**src/rtl/mem_to_fifo_pkg.sv**
```systemverilog
// Shared dflow definitions for the memory replay path: FSM state encoding and
// default datapath widths.
package mem_to_fifo_pkg;

  localparam int unsigned DFLOW_MEM_ADDR_WIDTH  = 19;
  localparam int unsigned DFLOW_MEM_DATA_WIDTH  = 144;
  localparam int unsigned DFLOW_FIFO_DATA_WIDTH = 144;

  typedef enum logic [2:0] {
    ST_IDLE,
    ST_RUN,
    ST_DRAIN,
    ST_DONE,
    ST_FLUSH
  } replay_state_e;

endpackage

```
**src/rtl/mem_to_fifo_rd_credit_ctr.sv**
```systemverilog
// Read credit tracker: counts in-flight reads, gates new issues at
// MAX_OUTSTANDING and flags read returns that arrive with nothing in flight.
module rd_credit_ctr #(
  parameter int unsigned MAX_OUTSTANDING = 8
) (
  input  logic                              clk,
  input  logic                              rst,
  input  logic                              issue_i,
  input  logic                              rd_valid_i,
  output logic                              can_issue_o,
  output logic [$clog2(MAX_OUTSTANDING):0]  outstanding_o,
  output logic                              rd_err_o
);

  localparam int unsigned CNT_W = $clog2(MAX_OUTSTANDING) + 1;

  logic [CNT_W-1:0] cnt_q, cnt_d;
  logic             err_q, err_d;
  logic             spurious;

  // A return with nothing in flight is an error and must not underflow the count.
  assign spurious = rd_valid_i && (cnt_q == '0);

  // NOTE: every always_comb output gets a default first so no path leaves it
  // unassigned, which would otherwise infer a latch.
  always_comb begin
    cnt_d = cnt_q;
    err_d = err_q | spurious;
    unique case ({issue_i, rd_valid_i && !spurious})
      2'b10:   cnt_d = cnt_q + 1'b1;
      2'b01:   cnt_d = cnt_q - 1'b1;
      default: cnt_d = cnt_q;
    endcase
  end

  // NOTE: state registers use non-blocking assignments so every flop samples
  // its pre-edge inputs regardless of process evaluation order.
  always_ff @(posedge clk) begin
    if (rst) begin
      cnt_q <= '0;
      err_q <= 1'b0;
    end else begin
      cnt_q <= cnt_d;
      err_q <= err_d;
    end
  end

  assign can_issue_o   = cnt_q < CNT_W'(MAX_OUTSTANDING);
  assign outstanding_o = cnt_q;
  assign rd_err_o      = err_q;

endmodule

```
**src/rtl/mem_to_fifo.sv**
```systemverilog
// Replay engine: re-reads the record window from external memory in address
// order, one or more passes, and pushes each returned word into the TX FIFO.
module mem_to_fifo
  import mem_to_fifo_pkg::*;
#(
  parameter int unsigned FIFO_DATA_WIDTH = DFLOW_FIFO_DATA_WIDTH,
  parameter int unsigned MEM_ADDR_WIDTH  = DFLOW_MEM_ADDR_WIDTH,
  parameter int unsigned MEM_DATA_WIDTH  = DFLOW_MEM_DATA_WIDTH,
  parameter int unsigned MAX_OUTSTANDING = 8,
  parameter int unsigned LOOP_WIDTH      = 16
) (
  input  logic                       clk,
  input  logic                       rst,
  output logic                       app_rd_cmd,
  output logic [MEM_ADDR_WIDTH-1:0]  app_rd_addr,
  input  logic                       app_rd_valid,
  input  logic [MEM_DATA_WIDTH-1:0]  app_rd_data,
  output logic                       fifo_wr_en,
  output logic [FIFO_DATA_WIDTH-1:0] fifo_data,
  input  logic                       fifo_prog_full,
  input  logic [MEM_ADDR_WIDTH-1:0]  dflow_addr_low,
  input  logic [MEM_ADDR_WIDTH-1:0]  dflow_addr_high,
  input  logic [LOOP_WIDTH-1:0]      loop_count,
  input  logic                       start_replay,
  input  logic                       cal_done,
  input  logic                       sw_rst,
  output logic                       replay_busy,
  output logic                       replay_done,
  output logic [LOOP_WIDTH-1:0]      pass_cnt,
  output logic                       rd_err
);

  replay_state_e state_q, state_d;

  logic [MEM_ADDR_WIDTH-1:0]  low_q, low_d, high_q, high_d;
  logic [MEM_ADDR_WIDTH-1:0]  rd_ptr_q, rd_ptr_d, rd_addr_q, rd_addr_d;
  logic [LOOP_WIDTH-1:0]      loop_q, loop_d, pass_q, pass_d;
  logic                       start_prev_q, rd_cmd_q, wr_en_q, busy_q, done_q;
  logic [FIFO_DATA_WIDTH-1:0] wr_data_q;

  logic                              start_rise, issue, can_issue, last_word;
  logic [$clog2(MAX_OUTSTANDING):0]  outstanding;

  assign start_rise = start_replay && !start_prev_q;
  assign issue      = (state_q == ST_RUN) && !sw_rst && cal_done &&
                      !fifo_prog_full && can_issue;
  assign last_word  = (rd_ptr_q == (high_q - 1'b1));

  rd_credit_ctr #(
    .MAX_OUTSTANDING (MAX_OUTSTANDING)
  ) u_credit (
    .clk           (clk),
    .rst           (rst),
    .issue_i       (issue),
    .rd_valid_i    (app_rd_valid),
    .can_issue_o   (can_issue),
    .outstanding_o (outstanding),
    .rd_err_o      (rd_err)
  );

  always_comb begin
    state_d   = state_q;
    low_d     = low_q;
    high_d    = high_q;
    loop_d    = loop_q;
    rd_ptr_d  = rd_ptr_q;
    pass_d    = pass_q;
    rd_addr_d = issue ? rd_ptr_q : rd_addr_q;

    if (sw_rst && state_q != ST_FLUSH) begin
      state_d  = (outstanding != '0) ? ST_FLUSH : ST_IDLE;
      rd_ptr_d = '0;
      pass_d   = '0;
    end else begin
      unique case (state_q)
        ST_IDLE: begin
          if (start_rise) begin
            low_d    = dflow_addr_low;
            high_d   = dflow_addr_high;
            loop_d   = loop_count;
            rd_ptr_d = dflow_addr_low;
            pass_d   = '0;
            state_d  = (dflow_addr_high <= dflow_addr_low) ? ST_DONE : ST_RUN;
          end
        end
        ST_RUN: begin
          if (issue) begin
            if (last_word) begin
              pass_d = pass_q + 1'b1;
              // loop_count of zero means loop until aborted.
              if (loop_q != '0 && pass_d == loop_q) state_d = ST_DRAIN;
              else                                  rd_ptr_d = low_q;
            end else begin
              rd_ptr_d = rd_ptr_q + 1'b1;
            end
          end
        end
        ST_DRAIN: if (outstanding == '0) state_d = ST_DONE;
        ST_DONE:  if (!start_replay)     state_d = ST_IDLE;
        ST_FLUSH: if (outstanding == '0) state_d = ST_IDLE;
        default:  state_d = ST_IDLE;
      endcase
    end
  end

  always_ff @(posedge clk) begin
    if (rst) begin
      state_q      <= ST_IDLE;
      low_q        <= '0;
      high_q       <= '0;
      loop_q       <= '0;
      rd_ptr_q     <= '0;
      pass_q       <= '0;
      rd_addr_q    <= '0;
      start_prev_q <= 1'b0;
      rd_cmd_q     <= 1'b0;
      wr_en_q      <= 1'b0;
      wr_data_q    <= '0;
      busy_q       <= 1'b0;
      done_q       <= 1'b0;
    end else begin
      state_q      <= state_d;
      low_q        <= low_d;
      high_q       <= high_d;
      loop_q       <= loop_d;
      rd_ptr_q     <= rd_ptr_d;
      pass_q       <= pass_d;
      rd_addr_q    <= rd_addr_d;
      start_prev_q <= start_replay;
      rd_cmd_q     <= issue;
      // Returns are forwarded only while replaying; FLUSH and idle drop them.
      wr_en_q      <= app_rd_valid && (state_q == ST_RUN || state_q == ST_DRAIN);
      if (app_rd_valid) wr_data_q <= FIFO_DATA_WIDTH'(app_rd_data);
      busy_q       <= (state_d == ST_RUN) || (state_d == ST_DRAIN) ||
                      (state_d == ST_FLUSH);
      done_q       <= (state_d == ST_DONE);
    end
  end

  assign app_rd_cmd  = rd_cmd_q;
  assign app_rd_addr = rd_addr_q;
  assign fifo_wr_en  = wr_en_q;
  assign fifo_data   = wr_data_q;
  assign replay_busy = busy_q;
  assign replay_done = done_q;
  assign pass_cnt    = pass_q;

endmodule

```
**config.mk**
```make
export PLATFORM = ihp-sg13g2
export DESIGN_NAME = mem_to_fifo
export DESIGN_NICKNAME = d
export VERILOG_FILES = /design/src/rtl/mem_to_fifo_pkg.sv /design/src/rtl/mem_to_fifo_rd_credit_ctr.sv /design/src/rtl/mem_to_fifo.sv
export SDC_FILE = /design/constraint.sdc
export NUM_CORES = 1
export LEC_CHECK = 0
export ABC_AREA = 1
export BUFFER_PORTS_ARGS = -buffer_cell sg13g2_buf_2
export CAP_MARGIN = 5
export CORE_ASPECT_RATIO = 0.9
export CORE_MARGIN = 20
export CORE_UTILIZATION = 45
export CTS_CLUSTER_DIAMETER = 40
export DETAILED_ROUTE_END_ITERATION = 8
export PLACE_DENSITY = 0.74
export SLEW_MARGIN = 20
export SYNTH_ARGS = -nofsm -noshare
export SYNTH_HDL_FRONTEND = slang
export SYNTH_HIERARCHICAL = 1
export SYNTH_SLANG_ARGS = --single-unit
```
**constraint.sdc**
```tcl
create_clock -name clk -period 3.5 [get_ports clk]
set_input_delay 0.35 -clock clk [delete_from_list [all_inputs] [get_ports clk]]
set_output_delay 0.35 -clock clk [all_outputs]
set_load 0.02 [all_outputs]
```
# Yosys cells after proc, flatten, opt, wreduce, memory -nomap -nowiden
# Cells that the tools add are included.
[classes] n_lt_le_gt_ge=2 add_sub_neg=5 n_eq_ne=17 bitwise_logic=2 n_shift=0 mux=21 div_mod_pow=0 multipliers=0 reduce_logical=27
[op_table] op="$mux W19" count=4
[op_table] op="$mux W16" count=3
[op_table] op="$pmux W19 S2" count=1
[op_table] op="$pmux W16 S2" count=1
[op_table] op="$mux W3" count=9
[op_table] op="$add A19 B1 Y19 const B" count=1
[op_table] op="$eq A19 B19 Y1" count=1
[op_table] op="$le A19 B19 Y1" count=1
[op_table] op="$sub A19 B1 Y19 const B" count=1
[op_table] op="$add A16 B1 Y16 const B" count=1
[op_table] op="$eq A16 B16 Y1" count=1
[op_table] op="$reduce_bool A16 Y1" count=1
[op_table] op="$pmux W3 S5" count=1
[op_table] op="$eq A3 B2 Y1 const B" count=4
[op_table] op="$logic_and A1 B1 Y1" count=10
[op_table] op="$pmux W4 S2" count=1
[op_table] op="$reduce_and A4 Y1" count=2
[op_table] op="$eq A3 B1 Y1 const B" count=2
[op_table] op="$eq A3 B3 Y1 const B" count=2
[op_table] op="$ne A2 B2 Y1 const B" count=3
[op_table] op="$ne A3 B3 Y1 const B" count=2
[op_table] op="$add A4 B1 Y4 const B" count=1
[op_table] op="$logic_not A1 Y1" count=4
[op_table] op="$logic_not A4 Y1" count=1
[op_table] op="13 further kinds" count=16
[totals] reg_bits=265 mem_bits_ro=0 n_memories=0 in_bits=205 out_inout_bits=184 ramBits=0 elab_cells=89 latchBits=0

# Depth between registers and ports, before layout
# Gate-level depths: netlist of run 1.
[logic_depth] ltp_word=11 mapped_depth=27 ltp_nobuf=26

# By module
# Netlist of run 1, hierarchy kept.
[modules_own_cells] mod="mem_to_fifo" area_each_um2=23436.3 cells_per_inst=1518 seq_area_each_um2=12737.1 instances=1
[modules_own_cells] mod="rd_credit_ctr" area_each_um2=635.0 cells_per_inst=49 seq_area_each_um2=244.9 instances=1

# Worst setup path after synthesis of run 1
# No wires, ideal clock.
[synth_timing] path_kind="register to register" start="register pass_q[0] (netlist: pass_cnt[0])" end="register busy_q (netlist: replay_busy)" n_path_buf=1 synth_period_minus_slack_ns=2.226 path_slack_ns=1.274 required_ns=3.382 path_stages_with_launch=21 setup_time_ns=0.118 arrival_ns=2.108 cell_sequence="dfrbpq_1 > buf_4 > nand3_1 > nor2_2 > nand4_1 > nand3b_1 > nor2_2 > nand3_1 > nor2_1 > nand3_1 > xnor2_1 > xnor2_1 > nand2_1 > nor2b_1 > nand4_1 > nand2_1 > nand2_2 > nand2_1 > nand2_2 > nand2_2 > nand2_2"
[synth_via] elab_chain_len=11 elab_cells_between_ends=13 cone_classes="add/sub (1); eq/ne (4); mux (5); reduce/logical (3)"
[synth_lines] item="start, declared" line_no="mem_to_fifo.sv:37" source="logic [LOOP_WIDTH-1:0] loop_q, loop_d, pass_q, pass_d;"
[synth_lines] item="start signal, assigned" line_no="mem_to_fifo.sv:127" source="pass_q <= pass_d;"
[synth_lines] item="$add A16 B1 Y16 (*)" line_no="mem_to_fifo.sv:89" source="pass_d = pass_q + 1'b1;"
[synth_lines] item="$eq A16 B16 Y1 (*)" line_no="mem_to_fifo.sv:91" source="if (loop_q != '0 && pass_d == loop_q) state_d = ST_DRAIN;"
[synth_lines] item="$logic_and A1 B1 Y1 (*)" line_no="mem_to_fifo.sv:91"
[synth_lines] item="$mux W3 (*)" line_no="mem_to_fifo.sv:91"
[synth_lines] item="$mux W3 (*)" line_no="mem_to_fifo.sv:88" source="if (last_word) begin"
[synth_lines] item="$mux W3 (*)" line_no="mem_to_fifo.sv:87" source="if (issue) begin"
[synth_lines] item="$pmux W3 S5 (*)" line_no="mem_to_fifo.sv:75" source="unique case (state_q)"
[synth_lines] item="$mux W3 (*)" line_no="mem_to_fifo.sv:70" source="if (sw_rst && state_q != ST_FLUSH) begin"
[synth_lines] item="$eq A3 B1 Y1 / $eq A3 B2 Y1 (equally long branches)" line_no="mem_to_fifo.sv:134" source="busy_q <= (state_d == ST_RUN) || (state_d == ST_DRAIN) ||"
[synth_lines] item="$logic_or A1 B1 Y1" line_no="mem_to_fifo.sv:134"
[synth_lines] item="$logic_or A1 B1 Y1 (*)" line_no="mem_to_fifo.sv:134"
[synth_lines] item="end signal, assigned" line_no="mem_to_fifo.sv:134"
[synth_lines] item="end, declared" line_no="mem_to_fifo.sv:38" source="logic start_prev_q, rd_cmd_q, wr_en_q, busy_q, done_q;"
# Every way passes the cells marked *; elsewhere a longest branch is shown, timed or not.
# A chain may end at the register's enable or synchronous reset.

# Final worst setup path of run 1
[layout_timing] start="register high_q[1]" end="register pass_q[13] (netlist: pass_cnt[13])"
[layout_via] elab_chain_len=4
[layout_lines] item="start, declared" line_no="mem_to_fifo.sv:35" source="logic [MEM_ADDR_WIDTH-1:0] low_q, low_d, high_q, high_d;"
[layout_lines] item="start signal, assigned" line_no="mem_to_fifo.sv:124" source="high_q <= high_d;"
[layout_lines] item="$sub A19 B1 Y19" line_no="mem_to_fifo.sv:47" source="assign last_word = (rd_ptr_q == (high_q - 1'b1));"
[layout_lines] item="$eq A19 B19 Y1" line_no="mem_to_fifo.sv:47"
[layout_lines] item="$ne A2 B2 Y1 (no line)"
[layout_lines] item="$reduce_and A4 Y1 (no line)"
# Every way passes these cells.

==> results.json, run 1 <==
{
  "status": "finished with violations",
  "vdd_drop_max_mv": 7.882,
  "hold_violations": 0,
  "io_pins": 389,
  "worst-setup-path-type": "register to register",
  "drc": 0,
  "drive_above_1_share_pct": 23.78,
  "reg2reg_depth": 20,
  "drv_fanout": 1,
  "max_stage_delay_ps": 260,
  "ctsResizeCount": 0,
  "fillCellCount": 2635,
  "rsz0062_at_grt": "no",
  "hold_depth": 2,
  "yosysSeqAreaShare_pct": 53.93,
  "postCtsSetupRepairBufs": 0,
  "ys_warn_count": 4,
  "netlist_area_um2": 24070,
  "drtAntennaViolNets": 0,
  "start_util_pct": 45.91,
  "dp_slack_ps": 596.9,
  "die_y_um": 259.4,
  "max_freq_ghz": 0.3392,
  "cp_max_fo": 8,
  "tritoncts": "done",
  "synth_common_cells": "inv_1 (277), dfrbpq_1 (265), a21oi_1 (261)",
  "h-tree-depth": 4,
  "insertion_delay_ps": 390,
  "whs_ps": 129.2,
  "power_frac_comb_pct": 12.4,
  "worstPathRequired_ps": 3750,
  "arrival_ps": 3200,
  "grt_pass1_wl_mm": 89.92,
  "nNetsFinal": 2533,
  "internal_power_uw": 8642,
  "synth.area.top_cells": "dfrbpq_1 (54%), a21oi_1 (9.8%), o21ai_1 (9.5%)",
  "start_kind": "register",
  "powerDensity_nw_per_um2": 324.3,
  "crit_path_end_kind": "register",
  "clk_pin_slew_ps": 20,
  "die_w_um": 283.8,
  "swShare_pct": 21.04,
  "power.clock.fraction_pct": 45.1,
  "dr.pass1.iters": 5,
  "crit_top_cell": "nor2_2",
  "cts_inserted_buffers": 74,
  "area_delta_synth_final_pct": 40.21,
  "fin_crit_sh_pct": 84.23,
  "routabilityCongestion": 0.6461,
  "clock_sinks": 265,
  "dr.first_iter.drc_count": 759,
  "setup_ws_ps": 552.0,
  "synth_top_area_share_pct": 53.93,
  "synth_area_per_cell_um2": 15.36,
  "totalWireLength_mm": 60.92,
  "avgRoutedWirePerCell_um": 25.73,
  "via_per_inst": 5.350,
  "p_seq_share_pct": 42.6,
  "placementRows": 57,
  "vias": 12670,
  "synth_most_common_cell": "inv_1",
  "synth_top_area_cell": "dfrbpq_1",
  "core_um2": 52430,
  "fin_setup_tns_ps": 0,
  "timing.final.crit_period_ps": 2948,
  "maxSlewHeadroom_pct": 85.11,
  "grt_max_degree": 17,
  "min_path_type": "input pin to register",
  "clockBufferDepth": 3,
  "power_switching_uw": 2302,
  "synth-seq-cells": 265,
  "antenna_found_initial": 0,
  "setup_viol": 0,
  "ctsHoldBuffers": 0,
  "violations": "max-fanout violations",
  "fin_skew_ps": 6.556,
  "grt_pass1_vias": 12670,
  "clk_root_buffer_cell": "buf_8",
  "ys.flop_type": "dfrbpq_1",
  "p_leak_uw": 1.417,
  "crit_chain": "nor2_2 -> nand4_1 -> nor3_2 -> nand4_1 -> nor3_2 -> nand3_1 -> nor2_2 -> nand3_1 -> nand2_1 -> nand2_2 -> nand2_1 -> nand3_1 -> nor2_2 -> nor2_2 -> inv_8 -> nand2_2 -> buf_1 -> buf_1 -> a21oi_2 -> nor3_2",
  "tap_cells": 0,
  "final_max_slew_viol_count": 0,
  "tightest_slew_ps": 373.4,
  "crit_path_top_delay_cell": "nand4_1",
  "overflow": 0,
  "synth.distinct_cells": 33,
  "synthesis.instances": 1567,
  "grt_util_all_layers_pct": 10.48,
  "dieArea_um2": 73620,
  "antenna_cells": 0,
  "post-dp-hpwl_mm": 49.43,
  "io_buffers": 388,
  "drv_cap": 0
}
-- power groups by stage --
| stage | sequential, uW | clock (uW) | combinational, uW |
|---|---|---|---|
| after detailed placement | 4690 | 0 | 1320 |
| final | 4660 | 4930 | 1350 |
| after global routing | 4680 | 5110 | 1490 |
| after global placement | 4680 | 0 | 1280 |
| after floorplan | 4710 | 0 | 858 |
| after CTS | 4660 | 4960 | 1340 |
-- final timing paths --
path / startpoint / end / slack (ps)
worst min-delay path: start_replay / start_prev_q / 130
worst min register to register: low_q[9] / low_q[9] / 290
worst max-delay path: high_q[1] / pass_cnt[13] / 550
worst max register to register: high_q[1] / pass_cnt[13] / 550
-- sequential cells by signal, summed over array words and instances (netlist names) --
| name | count |
|---|---|
| app_rd_addr | 19 |
| loop_q | 16 |
| replay_busy | 1 |
| u_credit/outstanding_o | 4 |
| high_q | 19 |
| start_prev_q | 1 |
| fifo_wr_en | 1 |
| app_rd_cmd | 1 |
| rd_ptr_q | 19 |
| fifo_data | 144 |
| state_q | 3 |
| low_q | 19 |
| replay_done | 1 |
| pass_cnt | 16 |
| u_credit/rd_err_o | 1 |
-- placed cells by master, fill, tap and decap left out, types with 15 or more instances in the layout --
cell / n
nand2_1: 97
buf_16: 83
tiehi: 265
nor2b_1: 19
dfrbpq_1: 265
buf_1: 124
nor2_2: 24
nor3_1: 29
nand3_1: 35
nand2b_1: 15
xnor2_1: 38
a21oi_1: 261
nor3_2: 15
inv_1: 289
nor2_1: 57
nand2_2: 17
o21ai_1: 251
buf_2: 389
-- cell families (layout without fill, tap and decap cells) --
| group | Yosys count | after routing | synth area share [%] |
|---|---|---|---|
| other | 2 | 265 | 0.06030 |
| buffers and inverters | 374 | 912 | 9.912 |
| AO/OA/AOI/OAI | 534 | 534 | 20.49 |
| flip-flops | 265 | 265 | 53.93 |
| AND/OR/NAND/NOR | 346 | 346 | 12.84 |
| XOR/XNOR | 46 | 46 | 2.774 |
-- cell type report --
| cell class | instances | area, um^2 | area share [%] |
|---|---|---|---|
| Multi-Input combinational cell | 926 | 8689 | 25.75 |
| Clock buffer | 91 | 3954 | 11.71 |
| Timing Repair Buffer | 514 | 4443 | 13.17 |
| Clock inverter | 25 | 185.1 | 0.5484 |
| Tie cell | 265 | 1923 | 5.699 |
| Sequential cell | 265 | 12980 | 38.47 |
| Inverter | 282 | 1573 | 4.661 |
-- per-layer routing --
layer / wire, um / GRT usage [%]
Metal5: 0 / 0
Metal4: 2040 / 0.1909
Metal3: 28260 / 17.55
Metal2: 30620 / 24.91
-- per-stage QoR --
stage | utilization [%] | total power (uW) | instance area [um^2] | instances
2_1_floorplan | - | 5570 | 25980 | 1830
6_report | 64.37 | 10950 | 33750 | 2368
3_3_place_gp | 56.47 | 5954 | 29610 | 2252
4_1_cts | 64.37 | 10960 | 33750 | 2368
5_1_grt | 64.37 | 11280 | 33750 | 2368
3_5_place_dp | 56.47 | 6010 | 29610 | 2252
-- critical path, delay by kind of cell, from the launching register on --
| kind | cells | cell delay (ps) |
|---|---|---|
| simple gates | 16 | 2080 |
| flops | 1 | 190 |
| buf+inv | 3 | 450 |
| compound gates | 1 | 120 |
Note: power is estimated with default switching activity, not from simulation.
==> inputs of run 2 (changes only) <==
--- a/config.mk
+++ b/config.mk
@@ -13,7 +13,7 @@
 export CORE_UTILIZATION = 45
 export CTS_CLUSTER_DIAMETER = 40
 export DETAILED_ROUTE_END_ITERATION = 8
-export PLACE_DENSITY = 0.74
+export PLACE_DENSITY = 0.76
 export SLEW_MARGIN = 20
 export SYNTH_ARGS = -nofsm -noshare
 export SYNTH_HDL_FRONTEND = slang
==> constraint.sdc (replaced) <==
create_clock -name clk -period 2.4 [get_ports clk]
set_input_delay 0.24 -clock clk [delete_from_list [all_inputs] [get_ports clk]]
set_output_delay 0.24 -clock clk [all_outputs]
set_load 0.02 [all_outputs]
==> run 2 against run 1 <==
  * The flow finishes with violations (negative setup slack)
  * Final cell count is 2.4% higher
  * Setup slack worse by 600 ps
  * Critical path depth is 4 higher
  * Clock skew is 4.7 ps higher
  * Largest power group is now registers
==> results.json, run 2 (same netlist as run 1, synthesis figures left out) <==
{
  "status": "finished with violations",
  "violations": "negative setup slack",
  "min_path_type": "input pin to register",
  "p_leak_uw": 1.411,
  "nNetsFinal": 2587,
  "drtAntennaViolNets": 0,
  "path_buf_inv": 8,
  "worstPathRequired_ps": 2600,
  "reg2reg_slack_ps": -50,
  "largest_register_ffs": 144,
  "start_kind": "register",
  "grt_max_degree": 9,
  "clk_pin_slew_ps": 20,
  "grt_util_all_layers_pct": 10.61,
  "vdd_drop_max_mv": 24.47,
  "placementRows": 57,
  "arrival_ps": 2650,
  "insertion_delay_ps": 330,
  "tritoncts": "done",
  "hold_violations": 0,
  "drive_above_1_share_pct": 25.29,
  "antenna_found_initial": 0,
  "totalWireLength_mm": 62.34,
  "r2r_start": "high_q[1]",
  "power.clock.fraction_pct": 40.5,
  "tightest_slew_ps": 339.8,
  "area_delta_synth_final_pct": 41.20,
  "reg2reg_depth": 24,
  "p_seq_share_pct": 44.7,
  "final_cell_mix": "buf_2 (403), inv_1 (283), tiehi (265)",
  "dr.first_iter.drc_count": 811,
  "setup_viol": 15,
  "via_per_inst": 5.402,
  "r2r-end": "rd_ptr_q[9]",
  "clock_sinks": 265,
  "io_buffers": 388,
  "powerDensity_nw_per_um2": 447.6,
  "antenna_cells": 0,
  "cp_max_fo": 8,
  "drc": 0,
  "dr.pass1.iters": 6,
  "power_frac_comb_pct": 14.8,
  "overflow": 0,
  "worst-setup-path-type": "register to register",
  "setup_ws_ps": -47.00,
  "die_w_um": 283.8,
  "holdPathEnd": "start_prev_q",
  "max_freq_ghz": 0.4087,
  "routabilityCongestion": 0.6441,
  "clockBufferDepth": 3,
  "final_max_slew_viol_count": 0,
  "power_switching_uw": 3304,
  "fin_skew_ps": 11.22,
  "timing.final.crit_period_ps": 2447,
  "routedLengthmetal2_mm": 31.51,
  "crit_path_end_kind": "register",
  "drv_cap": 0,
  "fillCellCount": 2572,
  "dieArea_um2": 73620,
  "wl_metal3_mm": 27.95,
  "start_util_pct": 45.91,
  "whs_ps": 81.43,
  "swShare_pct": 21.72,
  "fin_crit_sh_pct": 102.0,
  "post-dp-hpwl_mm": 50.11,
  "hold_depth": 2,
  "vias": 13100,
  "utilization_pct": 64.82,
  "max_stage_delay_ps": 180,
  "maxSlewHeadroom_pct": 86.45,
  "crit_path_top_delay_cell": "dfrbpq_2",
  "clk_root_buffer_cell": "buf_8",
  "h-tree-depth": 3,
  "internal_power_uw": 11910,
  "crit_chain": "nor2_2 -> nand4_1 -> buf_2 -> nor3_2 -> nand4_1 -> buf_2 -> buf_8 -> inv_4 -> nand3_1 -> buf_1 -> nand2_1 -> nand2_1 -> xnor2_1 -> nand3_1 -> nor2b_1 -> nand3_1 -> buf_1 -> nor3_2 -> nand2_2 -> nand2_2 -> inv_4 -> buf_2 -> o21ai_1 -> a21oi_1",
  "grt_pass1_wl_mm": 91.45,
  "cpLargestDelayFamily": "simple AND/OR/NAND/NOR gates",
  "rsz0062_at_grt": "yes",
  "io_pins": 389,
  "drv_fanout": 0,
  "die_y_um": 259.4,
  "metal4_length_mm": 2.847,
  "cts_inserted_buffers": 64,
  "layout_commonest_cell": "buf_2",
  "avgRoutedWirePerCell_um": 25.72,
  "top_layer": "Metal5",
  "hp-start": "start_replay",
  "tap_cells": 0,
  "dp_slack_ps": -104.2,
  "core_um2": 52430,
  "grt_pass1_vias": 12930
}
## run 2: cell types whose count changed in the layout (fill, tap and decap cells not counted), moves of 9 or more
cell     previous run  this run
buf_2             389       403
nand2_1            97        88
buf_8               8        32
buf_16             83        65
buf_1             124       160
nand2_2            17        26
## run 2: cell type report
cell class | count | area (um^2) | share of cell area, %
Clock buffer | 83 | 3308 | 9.731
Clock inverter | 25 | 183.3 | 0.5392
Inverter | 282 | 1582 | 4.655
Multi-Input combinational cell | 926 | 8778 | 25.83
Sequential cell | 265 | 12990 | 38.21
Tie cell | 265 | 1923 | 5.658
Timing Repair Buffer | 578 | 5227 | 15.38
## run 2: worst reg2reg max path: stages (launching register included)
cell      delay [ps]
dfrbpq_2         180
nor2_2            70
nand4_1           90
buf_2            100
nor3_2            90
nand4_1          110
buf_2            130
buf_8             90
inv_4             20
nand3_1           90
buf_1            100
nand2_1           40
nand2_1           60
xnor2_1           80
nand3_1          140
nor2b_1           80
nand3_1          130
buf_1            110
nor3_2           150
nand2_2           70
nand2_2           60
inv_4             70
buf_2            120
o21ai_1          100
a21oi_1           50
## run 2: per-layer routing
metal / vias to the layer above / GRT usage, %
Metal1: 6735 / -
Metal2: 5933 / 25.60
Metal3: 422 / 17.30
Metal4: 5 / 0.3703
Metal5: - / 0
## run 2: worst max path at each step
stage,from,end,slack (ps),cells past startpoint
floorplan,pass_cnt[0],replay_busy,170,20
global placement,high_q[0],pass_cnt[6],20,22
detailed placement,high_q[0],pass_cnt[5],-100,22
CTS,high_q[0],rd_ptr_q[4],-40,22
global route,high_q[1],rd_ptr_q[5],-260,22
finish,high_q[1],rd_ptr_q[9],-50,24
## run 2: power by group through the flow
stage / clock network [uW] / logic (uW) / registers [uW]
5_1_grt: 6380 / 2450 / 6830
4_1_cts: 6200 / 2070 / 6800
2_1_floorplan: 0 / 1250 / 6870
3_5_place_dp: 0 / 1960 / 6840
6_report: 6160 / 2250 / 6800
3_3_place_gp: 0 / 1900 / 6820
## run 2: timing repair
item	4_1_cts	5_1_grt
pin swaps	6	29
resized for setup	12	53
setup buffers	15	23
endpoints found under the setup margin	37	39
hold buffers	0	0
## run 2: stage by stage
step                      TNS, ps  total power (uW)  std cells  instance area (um^2)
after CTS                  -397.4             15060       2402                 33550
final                      -375.2             15210       2424                 33990
after global routing        -7532             15670       2424                 33990
after detailed placement    -1681              8801       2279                 29830
after floorplan                 0              8122       1830                 25980
after global placement          0              8722       2279                 29830
==> inputs of run 3 (changes only) <==
--- a/config.mk
+++ b/config.mk
@@ -8,12 +8,15 @@
 export ABC_AREA = 1
 export BUFFER_PORTS_ARGS = -buffer_cell sg13g2_buf_2
 export CAP_MARGIN = 5
+export CELL_PAD_IN_SITES_DETAIL_PLACEMENT = 2
+export CELL_PAD_IN_SITES_GLOBAL_PLACEMENT = 2
 export CORE_ASPECT_RATIO = 0.9
 export CORE_MARGIN = 20
-export CORE_UTILIZATION = 45
+export CORE_UTILIZATION = 30
 export CTS_CLUSTER_DIAMETER = 40
 export DETAILED_ROUTE_END_ITERATION = 8
-export PLACE_DENSITY = 0.76
+export PLACE_DENSITY = 0.8
+export SKIP_LAST_GASP = 1
 export SLEW_MARGIN = 20
 export SYNTH_ARGS = -nofsm -noshare
 export SYNTH_HDL_FRONTEND = slang
==> run 3 against run 2 <==
  * The run ends with max-fanout violations, negative setup slack unresolved
  * Power up 19%
  * Wire length grew 33%
  * Register-to-register slack lost 80 ps
  * Sequential share of layout area fell by 2.3 points
  * Critical path type unchanged
  * Critical endpoint is now rd_ptr_q[10]
==> results.json, run 3 (same netlist as run 1, synthesis figures left out) <==
{
  "worst-setup-path-type": "register to register",
  "hold_violations": 0,
  "insertion_delay_ps": 330,
  "grt_pass1_wl_mm": 119.7,
  "fin_skew_ps": 10.41,
  "max_freq_ghz": 0.3950,
  "clk_pin_slew_ps": 20,
  "rsz0062_at_grt": "yes",
  "via_per_inst": 5.390,
  "violations": "max-fanout violations, negative setup slack",
  "grt_max_degree": 17,
  "tritoncts": "done",
  "dieArea_um2": 104500,
  "whs_ps": 83.43,
  "start_kind": "register",
  "tightest_slew_ps": 450.5,
  "drc": 0,
  "clk_root_buffer_cell": "buf_16",
  "core_um2": 78870,
  "clockBufferDepth": 3,
  "avgRoutedWirePerCell_um": 33.35,
  "p_leak_uw": 2.896,
  "io_pins": 389,
  "fin_crit_sh_pct": 105.5,
  "setup_viol": 39,
  "crit_path_end_kind": "register",
  "maxSlewHeadroom_pct": 82.03,
  "vias": 13420,
  "routabilityCongestion": 0.6179,
  "drv_cap": 0,
  "fin_setup_tns_ps": -3527,
  "grt_pass1_vias": 14890,
  "start_util_pct": 30.52,
  "cts_inserted_buffers": 89,
  "dr.first_iter.drc_count": 519,
  "final_max_slew_viol_count": 0,
  "max_stage_delay_ps": 190,
  "largest_register_ffs": 144,
  "crit_path_top_delay_cell": "dfrbpq_1",
  "powerDensity_nw_per_um2": 502.8,
  "io_buffers": 388,
  "nNetsFinal": 2636,
  "area_delta_synth_final_pct": 50.15,
  "overflow": 0,
  "min_path_type": "input pin to register",
  "cp_max_fo": 5,
  "dr.pass1.iters": 4,
  "vdd_drop_max_mv": 10.40,
  "grt_util_all_layers_pct": 10.15,
  "final_cell_mix": "buf_2 (402), inv_1 (281), tiehi (265)",
  "status": "finished with violations",
  "antenna_cells": 0,
  "clock_sinks": 265,
  "die_y_um": 308.7,
  "post-dp-hpwl_mm": 62.01,
  "worstPathRequired_ps": 2600,
  "timing.final.crit_period_ps": 2532,
  "h-tree-depth": 4,
  "antenna_found_initial": 0,
  "totalWireLength_mm": 83.01,
  "layout_commonest_cell": "buf_2",
  "setup_ws_ps": -131.7,
  "drive_above_1_share_pct": 26.64,
  "drtAntennaViolNets": 0,
  "placementRows": 70,
  "tap_cells": 0,
  "crit_chain": "inv_2 -> nand4_1 -> buf_2 -> nor3_2 -> nand4_1 -> buf_2 -> nor3_2 -> nand3_1 -> nor2_2 -> nand3_1 -> nand2_2 -> nand2_1 -> nand2_2 -> nand3_1 -> buf_4 -> buf_1 -> nor3_2 -> nand2_1 -> nand2_2 -> inv_4 -> buf_16 -> buf_16 -> o21ai_1 -> a21oi_1",
  "die_w_um": 338.6,
  "drv_fanout": 1,
  "arrival_ps": 2730
}
## run 3: cell types whose count changed in the layout (fill, tap and decap cells not counted), moves of 2 or more
cell           delta
buf_16           +45
nor3_2            +3
nand2_1           +4
inv_4             +6
inv_1             -2
nand2_2           -4
buf_8             -6
inv_2             +7
buf_1            +11
nor3_1            -3
buf_4             +2
dlygate4sd3_1     +3
## run 3: layer usage
layer,routed length [um],up-vias,track usage (%)
Metal5,0,-,0
Metal1,-,6869,-
Metal3,36320,171,16.03
Metal2,45270,6376,25.35
Metal4,1419,0,0.2718
## run 3: worst paths after layout
| path | from | cells after the start | endpoint | slack [ps] |
|---|---|---|---|---|
| hold / removal | app_rd_data[46] | 3 | fifo_data[46] | 80 |
| hold reg to reg | app_rd_addr[18] | 2 | app_rd_addr[18] | 280 |
| setup / recovery | high_q[4] | 24 | rd_ptr_q[10] | -130 |
| setup reg to reg | high_q[4] | 24 | rd_ptr_q[10] | -130 |
## run 3: final cells by class
| class | instances | area, um^2 |
|---|---|---|
| fill | 5138 | 42730 |
| sequential | 265 | 12990 |
| multi-input combinational | 926 | 8780 |
| timing repair buffer | 602 | 5763 |
| clock buffer | 113 | 4821 |
| tie | 265 | 1923 |
| inverter | 282 | 1582 |
| clock inverter | 36 | 288.5 |
## run 3: worst max-delay path, delay by kind of cell, from the launching register on
family / cells / cell delay, ps
buffers and inverters: 8 / 690
AOI/OAI and AO/OA: 2 / 160
DFF: 1 / 190
and+or+nand+nor: 14 / 1380
## run 3: power by group
part / switching, uW / internal [uW]
clock: 2320 / 6480
combinational: 1510 / 1050
sequential: 251 / 6560
total: 4080 / 14100
## run 3: through the flow
step | cells | setup slack, ps | area [um^2] | total power, uW | util (%)
floorplan | 1830 | 174.0 | 25980 | 8122 | -
global placement | 2309 | -22.18 | 30240 | 8920 | 38.34
detailed placement | 2309 | -117.1 | 30240 | 9041 | 38.34
CTS | 2482 | -89.13 | 35880 | 18090 | 45.49
global route | 2489 | -349.5 | 36140 | 18710 | 45.82
finish | 2489 | -131.7 | 36140 | 18170 | 45.82
## run 3: repair_timing
action	in CTS	in global routing
setup buffers	22	8
gates resized for setup	40	23
endpoints found under the setup margin	39	39
hold endpoints to repair	3	0
pin swaps	34	16
hold buffers	3	0
